--- src/rtl/fp_mult_seq.sv ---
// fp_mult_seq: sequential floating-point multiplier built around an iterative
// radix-4 Booth significand multiplier. Zero and subnormal operands are flushed
// to zero. Inf/NaN operands return a canonical quiet NaN.
// Optional feature macro: FPM_RNE_EN. When it is defined, NORM rounds to
// nearest-even. When it is undefined, NORM truncates.
//
// state | meaning
// ------+-------------------------------------------------------------
// IDLE  | waiting for operands; in_ready high (once out of reset)
// MUL   | one Booth partial product accumulated per cycle
// NORM  | normalise, round, range-check; result registers loaded
// DONE  | result held until out_ready (special cases load it here first)
module fp_mult_seq #(
   parameter int EXP_W = 5,
   parameter int MAN_W = 10
) (
   input  logic                 clk,
   input  logic                 rst_n,
   input  logic                 in_valid,
   output logic                 in_ready,
   input  logic [EXP_W+MAN_W:0] in_a,
   input  logic [EXP_W+MAN_W:0] in_b,
   output logic                 out_valid,
   input  logic                 out_ready,
   output logic [EXP_W+MAN_W:0] out_product,
   output logic [1:0]           out_flag
);
   localparam int W     = 1 + EXP_W + MAN_W;
   localparam int S     = MAN_W + 1;
   localparam int P     = 2 * S;
   localparam int STEPS = (S + 2) / 2;
   localparam int CNT_W = $clog2(STEPS + 1);
   localparam int EW    = EXP_W + 2;
   localparam int BIAS  = 2**(EXP_W-1) - 1;
   localparam int EMAX  = 2**EXP_W - 1;

   localparam logic signed [EW-1:0] EMAX_S = EW'(EMAX);
   localparam logic signed [EW-1:0] BIAS_S = EW'(BIAS);

   localparam logic [1:0] FLAG_NORM = 2'b00;
   localparam logic [1:0] FLAG_OVF  = 2'b01;
   localparam logic [1:0] FLAG_UNF  = 2'b10;
   localparam logic [1:0] FLAG_INV  = 2'b11;

   typedef enum logic [1:0] {IDLE, MUL, NORM, DONE} state_t;
   state_t state, state_nxt;

   logic signed [P-1:0]  acc;
   logic [P-1:0]         mcand;
   logic [S+1:0]         mplier;
   logic [CNT_W-1:0]     cnt;
   logic signed [EW-1:0] exp_sum;
   logic                 sign_r;
   logic                 nan_r;
   logic                 started;

   logic                 accept;
   logic                 in_nan;
   logic                 in_zero;
   logic signed [EW-1:0] exp_calc;
   logic signed [P-1:0]  pp;

   logic                 hi;
   logic [MAN_W-1:0]     man_t;
   logic [MAN_W-1:0]     man_f;
   logic signed [EW-1:0] exp_f;
   logic [W-1:0]         norm_res;
   logic [1:0]           norm_flag;
`ifdef FPM_RNE_EN
   logic                 guard;
   logic                 sticky;
   logic                 rnd;
   logic [MAN_W:0]       man_sum;
`endif

   // in_ready stays low until the first clock edge after reset is released.
   assign in_ready = (state == IDLE) && started;
   assign accept   = in_valid && in_ready;

   // Classify the incoming operands and form the biased result exponent.
   always_comb begin
      in_nan   = (&in_a[W-2 -: EXP_W]) | (&in_b[W-2 -: EXP_W]);
      in_zero  = (in_a[W-2 -: EXP_W] == '0) | (in_b[W-2 -: EXP_W] == '0);
      exp_calc = $signed({2'b00, in_a[W-2 -: EXP_W]})
               + $signed({2'b00, in_b[W-2 -: EXP_W]}) - BIAS_S;
   end

   // Select the Booth digit from the low 3-bit window of the multiplier.
   always_comb begin
      pp = '0;
      case (mplier[2:0])
         3'b001, 3'b010: pp = $signed(mcand);
         3'b011:         pp = $signed(mcand << 1);
         3'b100:         pp = -$signed(mcand << 1);
         3'b101, 3'b110: pp = -$signed(mcand);
         default:        pp = '0;
      endcase
   end

   // Normalise, optionally round, and apply the exponent range checks.
   always_comb begin
      hi    = acc[P-1];
      man_t = hi ? acc[P-2 -: MAN_W] : acc[P-3 -: MAN_W];
      exp_f = exp_sum + $signed({{(EW-1){1'b0}}, hi});
`ifdef FPM_RNE_EN
      guard   = hi ? acc[S-1] : acc[S-2];
      sticky  = hi ? (|acc[S-2:0]) : (|acc[S-3:0]);
      rnd     = guard & (sticky | man_t[0]);
      man_sum = {1'b0, man_t} + {{MAN_W{1'b0}}, rnd};
      man_f   = man_sum[MAN_W-1:0];
      // A mantissa carry means the significand reached 2.0, so renormalise.
      exp_f   = exp_f + $signed({{(EW-1){1'b0}}, man_sum[MAN_W]});
`else
      man_f   = man_t;
`endif
      norm_res  = {sign_r, exp_f[EXP_W-1:0], man_f};
      norm_flag = FLAG_NORM;
      if (exp_f >= EMAX_S) begin
         norm_res  = {sign_r, {EXP_W{1'b1}}, {MAN_W{1'b0}}};
         norm_flag = FLAG_OVF;
      end else if (exp_f <= $signed({EW{1'b0}})) begin
         norm_res  = {sign_r, {(W-1){1'b0}}};
         norm_flag = FLAG_UNF;
      end
   end

   // State register.
   always_ff @(posedge clk or negedge rst_n) begin
      if (!rst_n) state <= IDLE;
      else        state <= state_nxt;
   end

   // Next-state logic.
   always_comb begin
      state_nxt = state;
      case (state)
         IDLE: if (accept) state_nxt = (in_nan || in_zero) ? DONE : MUL;
         MUL:  if (cnt == '0) state_nxt = NORM;
         NORM: state_nxt = DONE;
         DONE: if (out_valid && out_ready) state_nxt = IDLE;
         default: state_nxt = IDLE;
      endcase
   end

   // Datapath: operand capture, Booth accumulation, result registers.
   always_ff @(posedge clk or negedge rst_n) begin
      if (!rst_n) begin
         started     <= 1'b0;
         acc         <= '0;
         mcand       <= '0;
         mplier      <= '0;
         cnt         <= '0;
         exp_sum     <= '0;
         sign_r      <= 1'b0;
         nan_r       <= 1'b0;
         out_valid   <= 1'b0;
         out_product <= '0;
         out_flag    <= FLAG_NORM;
      end else begin
         started <= 1'b1;
         case (state)
            IDLE: if (accept) begin
               mcand   <= P'({1'b1, in_a[MAN_W-1:0]});
               mplier  <= {1'b0, 1'b1, in_b[MAN_W-1:0], 1'b0};
               acc     <= '0;
               cnt     <= CNT_W'(STEPS - 1);
               exp_sum <= exp_calc;
               sign_r  <= in_a[W-1] ^ in_b[W-1];
               nan_r   <= in_nan;
            end
            MUL: begin
               acc    <= acc + pp;
               mcand  <= mcand << 2;
               mplier <= {{2{mplier[S+1]}}, mplier[S+1:2]};
               if (cnt != '0) cnt <= cnt - CNT_W'(1);
            end
            NORM: begin
               out_product <= norm_res;
               out_flag    <= norm_flag;
               out_valid   <= 1'b1;
            end
            DONE: begin
               // Special cases arrive here with out_valid low; load their result now.
               if (!out_valid) begin
                  out_valid <= 1'b1;
                  if (nan_r) begin
                     out_product <= {1'b0, {EXP_W{1'b1}}, 1'b1, {(MAN_W-1){1'b0}}};
                     out_flag    <= FLAG_INV;
                  end else begin
                     out_product <= {sign_r, {(W-1){1'b0}}};
                     out_flag    <= FLAG_NORM;
                  end
               end else if (out_ready) begin
                  out_valid <= 1'b0;
               end
            end
            default: ;
         endcase
      end
   end
endmodule

--- config.mk ---
export PLATFORM = ihp-sg13g2
export DESIGN_NAME = fp_mult_seq
export DESIGN_NICKNAME = d
export VERILOG_FILES = /design/src/rtl/fp_mult_seq.sv
export SDC_FILE = /design/constraint.sdc
export NUM_CORES = 1
export LEC_CHECK = 0
export ABC_AREA = 1
export BUFFER_PORTS_ARGS = -buffer_cell sg13g2_buf_2
export CAP_MARGIN = 20
export CORE_ASPECT_RATIO = 1.4
export CORE_MARGIN = 20
export CORE_UTILIZATION = 61
export DETAILED_ROUTE_END_ITERATION = 8
export GPL_TIMING_DRIVEN = 0
export PLACE_DENSITY = 0.86
export SLEW_MARGIN = 30
export SYNTH_ARGS = -nofsm -noshare
export SYNTH_HDL_FRONTEND = slang
export SYNTH_SLANG_ARGS = --single-unit
--- constraint.sdc ---
create_clock -name clk -period 2.7 [get_ports clk]
set_input_delay 0.54 -clock clk [delete_from_list [all_inputs] [get_ports clk]]
set_output_delay 0.54 -clock clk [all_outputs]
set_load 0.02 [all_outputs]
# After elaboration in Yosys (flattened, before gate mapping)
# Cells that the tools add are included.
# classes
add_sub_neg,7
n_lt_le_gt_ge,2
n_eq_ne,14
muxes,29
n_bitwise,4
reduce_logical,21
# op_table
operator,count
one-hot mux 22 bit (2 select lines),2
one-hot mux 22 bit (4 select lines),1
two-way mux 22 bit,2
negator 22 bit,2
two-way mux 16 bit,2
one-hot mux 16 bit (2 select lines),1
two-way mux 15 bit,2
one-hot mux 13 bit (2 select lines),1
adder 22 bit,1
two-way mux 2 bit,8
two-way mux 13 bit,1
zero test 5 bit,2
two-way mux 10 bit,1
"inequality test 2 bit, second input constant",5
AND reduction 5 bit,2
"== test 3 bit, second input constant",3
AND reduction 3 bit,3
one-hot mux 2 bit (4 select lines),1
adder 7 x 2 -> 7 bit,1
">= comparator 7 x 6 -> 1 bit, second input constant",1
"less-or-equal comparator 7 x 1 -> 1 bit, second input constant",1
"subtractor 6 x 4 -> 7 bit, second input constant",1
adder 5 x 5 -> 6 bit,1
"== test 3 x 2 -> 1 bit, second input constant",2
other kinds (20),30
# word_totals
ff_bits,91
input_bits,36
wordCells,90

# Logic depth before layout (Yosys ltp)
# Gate-level depths: netlist (run 1).
# logic_depth
depth_word,6
ltp_mapped,33

# Worst setup path after synthesis (run 1)
# OpenSTA, ideal clock, no wires.
# synth_path
kind,register to register
startpoint,reg mplier[1]
endpoint,reg acc[21]
arrival_ns,2.233
t_required_ns,2.581
path_slack_ns,0.348
stages_incl_launch_ff,33
synth_period_minus_slack_ns,2.352
cell_sequence,dfrbpq_1 -> nand2_2 -> nand3_1 -> buf_4 -> inv_4 -> nand2_1 -> nand3_1 -> xnor2_1 -> nand2_2 -> nand2_2 -> nand2_2 -> nand2_2 -> nand3_1 -> nand2_2 -> nand2_2 -> nand2_2 -> nand3_1 -> nand2_2 -> nand2_2 -> nand2_2 -> nand3_1 -> nand2_2 -> nand3_1 -> nand2_2 -> nand2_2 -> nand2_2 -> nand3_1 -> nand2_2 -> nand2_2 -> nand2_1 -> nand2_2 -> nand3_1 -> nand2_1
# synth_via
elab_chain_len,5
elab_cells_between_ends,11
# synth_lines
element,line,rtl
"start, declared",50,logic [S+1:0] mplier;
"start signal, assigned",164,"mplier <= {1'b0, 1'b1, in_b[MAN_W-1:0], 1'b0};"
"start signal, assigned",174,"mplier <= {{2{mplier[S+1]}}, mplier[S+1:2]};"
== test 3 bit (tied with other cells),91,case (mplier[2:0])
OR reduction 2 bit,91,
one-hot mux 22 bit (4 select lines) *,91,
adder 22 bit *,172,acc <= acc + pp;
one-hot mux 22 bit (2 select lines) *,161,case (state)
"end signal, assigned",172,
"end, declared",48,logic signed [P-1:0] acc;
# Every way passes the cells marked *; elsewhere a longest branch is shown, timed or not.
# A chain may end at the register's enable or synchronous reset.

# Final worst setup path (run 1)
# layout_path
startpoint,reg mplier[0]
endpoint,reg acc[18]
# Same word-level chain as after synthesis.

==> metrics.cfg, run 1 <==
[floorplanning]
fp.dieH_um=198
ios=56
die_area_um2=30100
start_util_pct=63.7
core_um2=17000
n_tap_cell=0
fp.dieW_um=153
num_rows=40

[yosys]
ys_ff_latch=90
synth_area_leader_cell=dfrbpq_1
avgSynthCellArea_um2=13.2
synth_cells=822
synth.area.top_cells=dfrbpq_1 (41%), nand2_1 (10%), o21ai_1 (8.6%), inv_1 (5.2%), xnor2_1 (4.8%)
syn-num-nets=858
ys_warn_count=1
ys_types=34
syn_area_um2=10800
yosysTopAreaCellShare_pct=40.8
yosysSeqAreaShare_pct=40.8

[clock_tree]
cts_buffers=17
clkLatencyLatePin_ns=0.29
cts_tree=built
clock_path_buffers=2
cts_sinks=90
htree_levels=4
root_buffer=buf_8
clk_pin_slew_ns=0.03
cts_hold_buf=0

[finish]
layout.nets=1024
drive_above_1_share_pct=16.4
multi_input_area_um2=5460
num_antenna_cells=0
final_cell_mix=nand2_1 (150), buf_1 (117), inv_1 (107)
areaGrowthSynthToFinish_pct=19.0
final-seq-area_um2=4420
layout_commonest_cell=nand2_1
final_cell_area_um2=12900
fillers=714

[timing]
hold_viol=0
setup_ws_ns=-0.139
worst_pin_slew_ns=0.313
slew_headroom_pct=87.5
finalSetupViolCount=5
fmax_ghz=0.352
period_needed_ns=2.84
grt_setup_unrepaired=yes
tns_ns=-0.452
skew_ns=0.00524
drv_slew=0
fin_crit_sh_pct=105
drv_fanout=1

[setup_path]
worstPathRequired_ns=2.88
cp.arrival_ns=3.02
start_kind=flip-flop
slowest_stage=dfrbpq_2
end_kind=flip-flop
critical_path_class=flip-flop to flip-flop
cpPeakStageDelay_ns=0.21
crit_top_cell=nand2_2
cp_max_fo=4

[min_path]
hold_class=flip-flop to flip-flop

[pwr]
power_density_nw_per_um2=627
ir_drop_mv=9.89
p_leak_nw=355

[grt]
antenna_found_initial=0
grt_use_total_pct=10.4
grt_pass1_vias=5752
grt_pass1_wl_um=36800
grt_max_degree=17
gr-total-overflow=0

[detailed_routing]
drcViolationCount=0
wl_metal2_um=13200
wl_per_cell_um=25.1
ant_nets=0
firstDrtPassIters=5
finalWirelength_um=24900
wl_metal3_um=8930
vias_per_cell=6.47
top_layer=Metal5
drtIter0Drc=417
dr_wl_metal4_um=2660
dr_total_vias=6422

[outcome]
failed_checks=fanout limit, setup timing
outcome=complete, but fails checks

[placed_design]
postPlaceCellArea_um2=11600
dp_hpwl_um=17800
place_congestion=0.544
port_buffers=55

[job]
cap_violations=0

## report_power, final
part / switching, mW / total, mW / internal [mW]
Clock: 0.417 / 1.31 / 0.893
Sequential: 0.257 / 2.90 / 2.64
Combinational: 2.40 / 3.86 / 1.46
Total: 3.07 / 8.07 / 4.99
## stage by stage
step                hold slack [ns]  utilization [%]  std cells  power [mW]  setup slack (ns)
detailed placement            0.289             68.4        919        6.30            -0.137
finish                        0.295             75.8        992        8.07            -0.139
CTS                           0.299             73.7        954        7.71         0.0000997
floorplan                     0.268                -        822        5.35             0.348
global route                  0.313             75.8        992        8.51            -0.315
global placement              0.288             66.6        877        5.99            0.0597
## Yosys cell counts
| cell | n |
|---|---|
| nand2b_2 | 4 |
| a22oi_1 | 19 |
| buf_16 | 1 |
| nand3b_1 | 11 |
| inv_2 | 6 |
| inv_4 | 1 |
| nor2b_2 | 1 |
| a221oi_1 | 4 |
| nor2_1 | 54 |
| nand3_1 | 43 |
| nor2b_1 | 7 |
| nand2_1 | 156 |
| a21oi_1 | 48 |
| buf_8 | 2 |
| a21o_1 | 2 |
| tiehi | 1 |
| o21ai_1 | 102 |
| and2_1 | 6 |
| nand2b_1 | 15 |
| nand4_1 | 7 |
| buf_4 | 2 |
| xnor2_1 | 36 |
| xor2_1 | 8 |
| nor3_2 | 4 |
| dfrbpq_1 | 90 |
| a21oi_2 | 1 |
| inv_8 | 1 |
| nand2_2 | 36 |
| nor3_1 | 7 |
| nor2_2 | 10 |
| nor4_1 | 2 |
| buf_1 | 30 |
| inv_1 | 104 |
| and2_2 | 1 |
## registers in the layout, summed over array words and instances (netlist names)
register / count
cnt: 3
sign_r: 1
out_flag: 2
state: 2
nan_r: 1
started: 1
out_valid: 1
mcand: 22
out_product: 16
acc: 22
exp_sum: 7
mplier: 12
## critical path, delay by kind of cell, from the launching register on
family,cells,cell delay (ns)
buffers and inverters,3,0.19
AOI/OAI and AO/OA,2,0.26
and+or+nand+nor,25,1.95
DFF,1,0.21
xor gates and xnor gates,1,0.10
## cell type report
type                    count  share of cell area [%]
flip-flops and latches     90                    34.3
tie cells                   1                  0.0564
clock buffers              17                    5.82
inverters                 112                    5.12
clock inverters             6                   0.254
multi-input cells         584                    42.4
repair buffers            147                    9.25
plain buffers              35                    2.78
## worst paths after layout
kind	start	endpoint	slack, ns	cells after the start
min in group asynchronous	rst_n	out_product[13]	0.79	3
worst min-delay path	out_product[2]	out_product[2]	0.30	2
max in group asynchronous	rst_n	cnt[2]	1.34	5
worst max-delay path	mplier[0]	acc[18]	-0.14	31
worst max register to register	mplier[0]	acc[18]	-0.14	31
worst min register to register	out_product[2]	out_product[2]	0.30	2
## cell families (layout without fill, tap and decap cells)
group           count (synthesis)  count (layout)  synth area share (%)
simple gates                  364             364                  28.8
compound gates                176             176                  15.4
buf+inv                       147             317                  9.04
flops                          90              90                  40.8
xor+xnor                       44              44                  5.91
other cells                     1               1                0.0671
## metal layers
metal,track usage [%],vias to the layer above
Metal5,0,-
Metal4,1.00,6
Metal3,13.6,437
Metal2,29.3,2912
Metal1,-,3067
## repair_timing
item                                    CTS  global route
resized for setup                         5            20
setup buffers                            12            38
pin swaps                                 6            20
endpoints found under the setup margin    4             6
Power figures use the tool's default switching activity.
==> run 2, diff against run 1 <==
Settings changed: ABC_AREA 1 to unset, CORE_UTILIZATION 61 to 62.
==> run 2 against run 1 <==
The run still ends with fanout limit, setup timing unresolved. Setup slack worse by 0.063 ns. Clock power hardly changed. Combinational power is 71% higher. Maximum frequency is 2.2% lower. Register-to-register slack worse by 0.06 ns. Clock skew is 0.0033 ns higher. Count of clock-buffer cells in the layout stayed put. Critical endpoint is now acc[21]. Largest cell class unchanged. Highest routed layer unchanged.
==> metrics.cfg, run 2 <==
[outcome]
outcome=complete, but fails checks  ; unchanged
failed_checks=fanout limit, setup timing  ; unchanged

[timing]
hold_viol=0  ; unchanged
fin_crit_sh_pct=107  ; was 105%
fmax_ghz=0.345  ; was 0.352 GHz
skew_ns=0.00857  ; was 0.00524 ns
setup_ws_ns=-0.202  ; was -0.139 ns
drv_slew=0  ; unchanged
timing.hold.ws_ns=0.280  ; was 0.295 ns
grt_setup_unrepaired=yes  ; unchanged
finalSetupViolCount=11  ; was 5
period_needed_ns=2.90  ; was 2.84 ns
slew_headroom_pct=85.8  ; was 87.5%
drv_fanout=1  ; unchanged
worst_pin_slew_ns=0.356  ; was 0.313 ns

[clock_tree]
root_buffer=buf_8  ; unchanged
cts_tree=built  ; unchanged
htree_levels=4  ; unchanged
clock_path_buffers=2  ; unchanged
cts_sinks=90  ; unchanged
clk_pin_slew_ns=0.03  ; about the same
cts_buffers=17  ; unchanged
cts_hold_buf=0  ; unchanged
clkLatencyLatePin_ns=0.30  ; was 0.29 ns

[finish]
areaGrowthSynthToFinish_pct=24.8  ; was 19.0%
num_antenna_cells=0  ; unchanged
layout.nets=1323  ; was 1024
layout_commonest_cell=buf_1  ; was nand2_1
fin_util_pct=79.6  ; was 75.8%
final-seq-area_um2=4410  ; was 4420 um2
multi_input_area_um2=7920  ; was 5460 um2
drive_above_1_share_pct=16.4  ; about the same
largestRegisters=acc x22, mcand x22, out_product x16  ; unchanged
final_cell_mix=buf_1 (204), nand2_1 (106), o21ai_1 (100), buf_2 (100), dfrbpq_1 (87)  ; was nand2_1 (150), buf_1 (117), inv_1 (107)
fillers=846  ; was 714

[detailed_routing]
ant_nets=0  ; unchanged
top_layer=Metal5  ; unchanged
firstDrtPassIters=5  ; unchanged
vias_per_cell=7.25  ; was 6.47
wl_per_cell_um=29.2  ; was 25.1 um
drcViolationCount=0  ; unchanged
finalWirelength_um=37700  ; was 24900 um
drtIter0Drc=1106  ; was 417
wl_metal3_um=13100  ; was 8930 um
wl_metal2_um=17500  ; was 13200 um
dr_wl_metal4_um=6780  ; was 2660 um
dr_total_vias=9365  ; was 6422

[setup_path]
cp_max_fo=6  ; was 4
start_kind=flip-flop  ; unchanged
cp.arrival_ns=3.08  ; was 3.02 ns
critical_path_class=flip-flop to flip-flop  ; unchanged
path_buf_inv=8  ; was 3
slowest_stage=a221oi_1  ; was dfrbpq_2
crit_chain=buf_8 > buf_16 > nor4_2 > buf_8 > buf_16 > and4_2 > nand4_1 > buf_2 > buf_8 > o21ai_1 > a21oi_2 > a22oi_1 > buf_4 > o21ai_1 > a221oi_1 > nor3_2 > nor3_2 > a21oi_2 > buf_1 > o21ai_1 > a22oi_1 > or3_1
end_kind=flip-flop  ; unchanged
cpPeakStageDelay_ns=0.21  ; about the same
worstPathRequired_ns=2.88  ; about the same
crit_family=compound AO/OA/AOI/OAI gates  ; was simple AND/OR/NAND/NOR gates

[floorplanning]
start_util_pct=63.8  ; was 63.7%
num_rows=45  ; was 40
die_area_um2=35300  ; was 30100 um2
ios=56  ; unchanged
n_tap_cell=0  ; unchanged
fp.dieW_um=165  ; was 153 um
core_um2=21100  ; was 17000 um2
fp.dieH_um=215  ; was 198 um

[placed_design]
dp_hpwl_um=25600  ; was 17800 um
preCtsSetupSlack_ns=-0.844  ; was -0.137 ns
port_buffers=55  ; unchanged
place_congestion=0.526  ; was 0.544

[pwr]
p_leak_nw=407  ; was 355 nW
power_mw=10.8  ; was 8.07 mW
ir_drop_mv=13.3  ; was 9.89 mV
power_density_nw_per_um2=639  ; was 627 nW/um2

[yosys]
yosys-top-cells-count=nand2_1 (107), o21ai_1 (100), dfrbpq_1 (90), a21oi_1 (80), nor2_1 (67)  ; was nand2_1 (156), inv_1 (104), o21ai_1 (102), dfrbpq_1 (90), nor2_1 (54)
synth.area.top_cells=dfrbpq_1 (33%), o21ai_1 (6.7%), nand2_1 (5.8%), a21oi_1 (5.4%), a22oi_1 (3.6%)  ; was dfrbpq_1 (41%), nand2_1 (10%), o21ai_1 (8.6%), inv_1 (5.2%), xnor2_1 (4.8%)
ys_types=38  ; was 34
synth.most_common_cell=nand2_1  ; unchanged
ys_warn_count=1  ; unchanged
syn-num-nets=1059  ; was 858
syn_area_um2=13500  ; was 10800 um2
yosysTopAreaCellShare_pct=32.7  ; was 40.8%
yosysSeqAreaShare_pct=32.7  ; was 40.8%
avgSynthCellArea_um2=13.2  ; about the same
yosys_most_used_dff=dfrbpq_1  ; unchanged
ys_ff_latch=90  ; unchanged
synth_area_leader_cell=dfrbpq_1  ; unchanged
synth_cells=1023  ; was 822

[grt]
grt_pass1_wl_um=56300  ; was 36800 um
gr-total-overflow=0  ; unchanged
grt_pass1_vias=8294  ; was 5752
grt_max_degree=17  ; unchanged
grt_use_total_pct=13.9  ; was 10.4%
antenna_found_initial=0  ; unchanged

[job]
cap_violations=0  ; unchanged

[min_path]
hold_class=flip-flop to flip-flop  ; unchanged

run 2: cell count changes in the layout (fill, tap and decap cells not counted), sizes merged, moves of 20 or more:
cell	change
mux2	+20
a21oi	+33
a22oi	+26
a221oi	+26
nand2	-84
nand4	+22
buf	+170
and2	+32
a21o	+23
inv	-55
nor3	+28
run 2: worst paths after layout:
| path | to | slack [ns] | cells past startpoint | start |
|---|---|---|---|---|
| setup / recovery | acc[21] | -0.20 | 22 | mcand[2] |
| max in group asynchronous | mcand[15] | 1.20 | 5 | rst_n |
| hold reg to reg | mplier[7] | 0.28 | 2 | mplier[7] |
| setup reg to reg | acc[21] | -0.20 | 22 | mcand[2] |
| hold / removal | mplier[7] | 0.28 | 2 | mplier[7] |
| min in group asynchronous | mcand[20] | 0.83 | 3 | rst_n |
run 2: worst reg2reg max path, delay by kind of cell, from the launching register on:
kind | cells | stage delay [ns]
AO/OA/AOI/OAI | 8 | 0.97
AND/OR/NAND/NOR | 6 | 0.86
buffers and inverters | 8 | 0.76
flip-flops | 1 | 0.19
run 2: layout make-up:
cell class | instances | share of cell area [%]
plain buffers | 103 | 6.48
clock buffers | 17 | 4.45
clock inverters | 6 | 0.194
inverters | 57 | 1.84
multi-input cells | 768 | 47.1
flip-flops and latches | 90 | 26.2
tie cells | 1 | 0.0431
repair buffers | 249 | 13.7
run 2: what timing repair did:
item | 4_1_cts | 5_1_grt
setup buffers | 97 | 31
setup endpoints to repair | 12 | 15
pin swaps | 52 | 60
gates resized for setup | 71 | 43
run 2: through the flow:
stage | instance area (um2) | setup TNS (ns) | cells
floorplan | 13500 | 0 | 1023
global placement | 14000 | -0.108 | 1078
detailed placement | 14600 | -5.16 | 1156
CTS | 16400 | -0.376 | 1271
global route | 16800 | -4.52 | 1291
finish | 16800 | -1.43 | 1291
run 2: layer usage:
| metal | GRT usage (%) | up-vias |
|---|---|---|
| Metal4 | 3.32 | 42 |
| Metal2 | 37.8 | 4239 |
| Metal1 | - | 4182 |
| Metal3 | 17.3 | 902 |
| Metal5 | 0 | - |
run 2: cell families (layout without fill, tap and decap cells):
logic type             after synthesis  in the layout  synth area share (%)
AO/OA/AOI/OAI                      282            282                  21.5
XOR/XNOR                            48             48                  5.17
buffers and inverters              164            432                  9.85
flip-flops                          90             90                  32.7
multiplexers                        20             20                  2.69
other                                1              1                0.0538
AND/OR/NAND/NOR                    418            418                  28.0
run 2: report_power, final:
group          switching, mW  internal [mW]  total (mW)
combinational           3.77           2.82        6.59
clock                  0.434          0.893        1.33
sequential             0.220           2.62        2.84
==> run 3, diff against run 2 <==
Settings changed: PLACE_DENSITY 0.86 to 0.91.
==> run 3 against run 2 <==
The run still ends with fanout limit, setup timing unresolved. Core utilization is 0.62 points lower. Final cell count is 1.4% lower. Maximum frequency is 6.0% lower. Hold slack better by 0.0029 ns. Flip-flop and latch count stayed put. Critical endpoint is now acc[20]. Highest routed layer unchanged.
==> metrics.cfg, run 3 (same netlist as run 2, synthesis figures left out) <==
[floorplanning]
core_um2=21100  ; unchanged
die_area_um2=35300  ; unchanged
fp.dieW_um=165  ; unchanged
n_tap_cell=0  ; unchanged
ios=56  ; unchanged
fp.dieH_um=215  ; unchanged
start_util_pct=63.8  ; unchanged
num_rows=45  ; unchanged

[setup_path]
slowest_stage=nand4_1  ; was a221oi_1
crit_chain=buf_8 > buf_16 > nor4_2 > buf_8 > buf_16 > and4_1 > buf_2 > nand3_1 > buf_1 > nand4_1 > nand3_1 > buf_2 > and4_1 > nor4_2 > nand4_1 > nor4_2 > nor3_2 > a21oi_2 > or2_2 > buf_1 > mux2_1 > a22oi_1  ; was buf_8 > buf_16 > nor4_2 > buf_8 > buf_16 > and4_2 > nand4_1 > buf_2 > buf_8 > o21ai_1 > a21oi_2 > a22oi_1 > buf_4 > o21ai_1 > a221oi_1 > nor3_2 > nor3_2 > a21oi_2 > buf_1 > o21ai_1 > a22oi_1 > or3_1
cpPeakStageDelay_ns=0.21  ; about the same
start_kind=flip-flop  ; unchanged
cp_max_fo=6  ; unchanged
reg2reg_slack_ns=-0.39  ; was -0.20 ns
critical_path_class=flip-flop to flip-flop  ; unchanged
end_kind=flip-flop  ; unchanged
crit_family=simple AND/OR/NAND/NOR gates  ; was compound AO/OA/AOI/OAI gates
worstPathRequired_ns=2.87  ; was 2.88 ns
cp.arrival_ns=3.26  ; was 3.08 ns
path_buf_inv=8  ; unchanged
crit_top_cell=nor4_2

[timing]
setup_ws_ns=-0.388  ; was -0.202 ns
worst_pin_slew_ns=0.360  ; was 0.356 ns
finalSetupViolCount=10  ; was 11
drv_slew=0  ; unchanged
period_needed_ns=3.09  ; was 2.90 ns
fin_crit_sh_pct=114  ; was 107%
slew_headroom_pct=85.6  ; was 85.8%
fmax_ghz=0.324  ; was 0.345 GHz
drv_fanout=1  ; unchanged
skew_ns=0.00906  ; was 0.00857 ns
grt_setup_unrepaired=yes  ; unchanged
hold_viol=0  ; unchanged

[finish]
drive_above_1_share_pct=16.4  ; about the same
layout_commonest_cell=buf_1  ; unchanged
final_cell_mix=buf_1 (193), nand2_1 (104), o21ai_1 (100)  ; was buf_1 (204), nand2_1 (106), o21ai_1 (100), buf_2 (100), dfrbpq_1 (87)
layout.nets=1305  ; was 1323
areaGrowthSynthToFinish_pct=23.8  ; was 24.8%
largestRegisters=acc x22, mcand x22, out_product x16  ; unchanged
num_antenna_cells=0  ; unchanged
fillers=808  ; was 846

[detailed_routing]
dr_wl_metal4_um=7860  ; was 6780 um
drtIter0Drc=1047  ; was 1106
ant_nets=0  ; unchanged
finalWirelength_um=39100  ; was 37700 um
dr_total_vias=9443  ; was 9365
vias_per_cell=7.42  ; was 7.25
wl_per_cell_um=30.7  ; was 29.2 um
wl_metal2_um=17600  ; was 17500 um
wl_metal3_um=13400  ; was 13100 um
drcViolationCount=0  ; unchanged
firstDrtPassIters=5  ; unchanged

[grt]
grt_use_total_pct=13.9  ; about the same
grt_pass1_vias=8173  ; was 8294
antenna_found_initial=0  ; unchanged
grt_pass1_wl_um=55800  ; was 56300 um
gr-total-overflow=0  ; unchanged
grt_max_degree=17  ; unchanged

[placed_design]
port_buffers=55  ; unchanged
preCtsSetupSlack_ns=-0.854  ; was -0.844 ns
place_congestion=0.527  ; was 0.526
dp_hpwl_um=25700  ; was 25600 um

[clock_tree]
clock_path_buffers=2  ; unchanged
clkLatencyLatePin_ns=0.31  ; was 0.30 ns
cts_tree=built  ; unchanged
clk_pin_slew_ns=0.03  ; about the same
cts_hold_buf=0  ; unchanged
htree_levels=4  ; unchanged
root_buffer=buf_8  ; unchanged
cts_sinks=90  ; unchanged
cts_buffers=17  ; unchanged

[outcome]
failed_checks=fanout limit, setup timing  ; unchanged
outcome=complete, but fails checks  ; unchanged

[min_path]
hold_class=flip-flop to flip-flop  ; unchanged

[pwr]
power_mw=10.9  ; was 10.8 mW
ir_drop_mv=14.4  ; was 13.3 mV
power_density_nw_per_um2=651  ; was 639 nW/um2
p_leak_nw=426  ; was 407 nW

[job]
cap_violations=0  ; unchanged

run 3: changes by cell type in the layout (fill, tap and decap cells not counted), sizes merged:
cell,before,now
buf,369,351
run 3: cell type report:
cell class                 instances  area [um2]  area share, %
buffer                           103        1070           6.40
clock buffer                      17         749           4.49
clock inverter                     6        32.7          0.196
inverter                          57         310           1.86
multi-input combinational        768        7930           47.5
sequential                        90        4420           26.4
tie                                1        7.26         0.0435
timing repair buffer             231        2190           13.1
run 3: path summary, 6_finish.rpt:
path,start,to,depth (start not counted)
hold reg to reg,mplier[5],mplier[5],2
min in group asynchronous,rst_n,mcand[16],2
hold / removal,mplier[5],mplier[5],2
setup reg to reg,mcand[2],acc[20],22
max in group asynchronous,rst_n,acc[21],5
setup / recovery,mcand[2],acc[20],22
run 3: metrics by stage:
step           utilization [%]  hold WS (ns)  instances  instance area (um2)  TNS, ns
2_1_floorplan                -         0.262       1023                13500        0
3_3_place_gp              66.1         0.271       1078                14000   -0.131
3_5_place_dp              68.8         0.276       1156                14600    -4.78
4_1_cts                   76.6         0.284       1238                16200   -0.785
5_1_grt                   79.0         0.308       1273                16700    -3.79
6_report                  79.0         0.283       1273                16700    -2.41
run 3: worst min-delay path: cells and delay by family, from the launching register on:
family / cells / cell delay (ns)
AO/OA/AOI/OAI: 1 / 0.04
flip-flops: 1 / 0.17
AND/OR/NAND/NOR: 1 / 0.03
run 3: report_power, final:
| part | internal (mW) | switching [mW] |
|---|---|---|
| registers | 2.62 | 0.221 |
| clock network | 0.894 | 0.448 |
| logic | 2.80 | 3.89 |
run 3: timing repair:
item                       4_1_cts  5_1_grt
pin swaps                       44       55
setup buffers                   65       50
setup endpoints to repair       11       13
cloned                           0        0
gates resized for setup         68       46
run 3: metal layers:
| layer | up-vias | track usage [%] | share of wire (%) |
|---|---|---|---|
| Metal1 | 4142 | - | - |
| Metal2 | 4181 | 37.9 | 45 |
| Metal3 | 1070 | 16.8 | 34 |
| Metal4 | 50 | 3.66 | 20 |
| Metal5 | - | 0 | 0.65 |
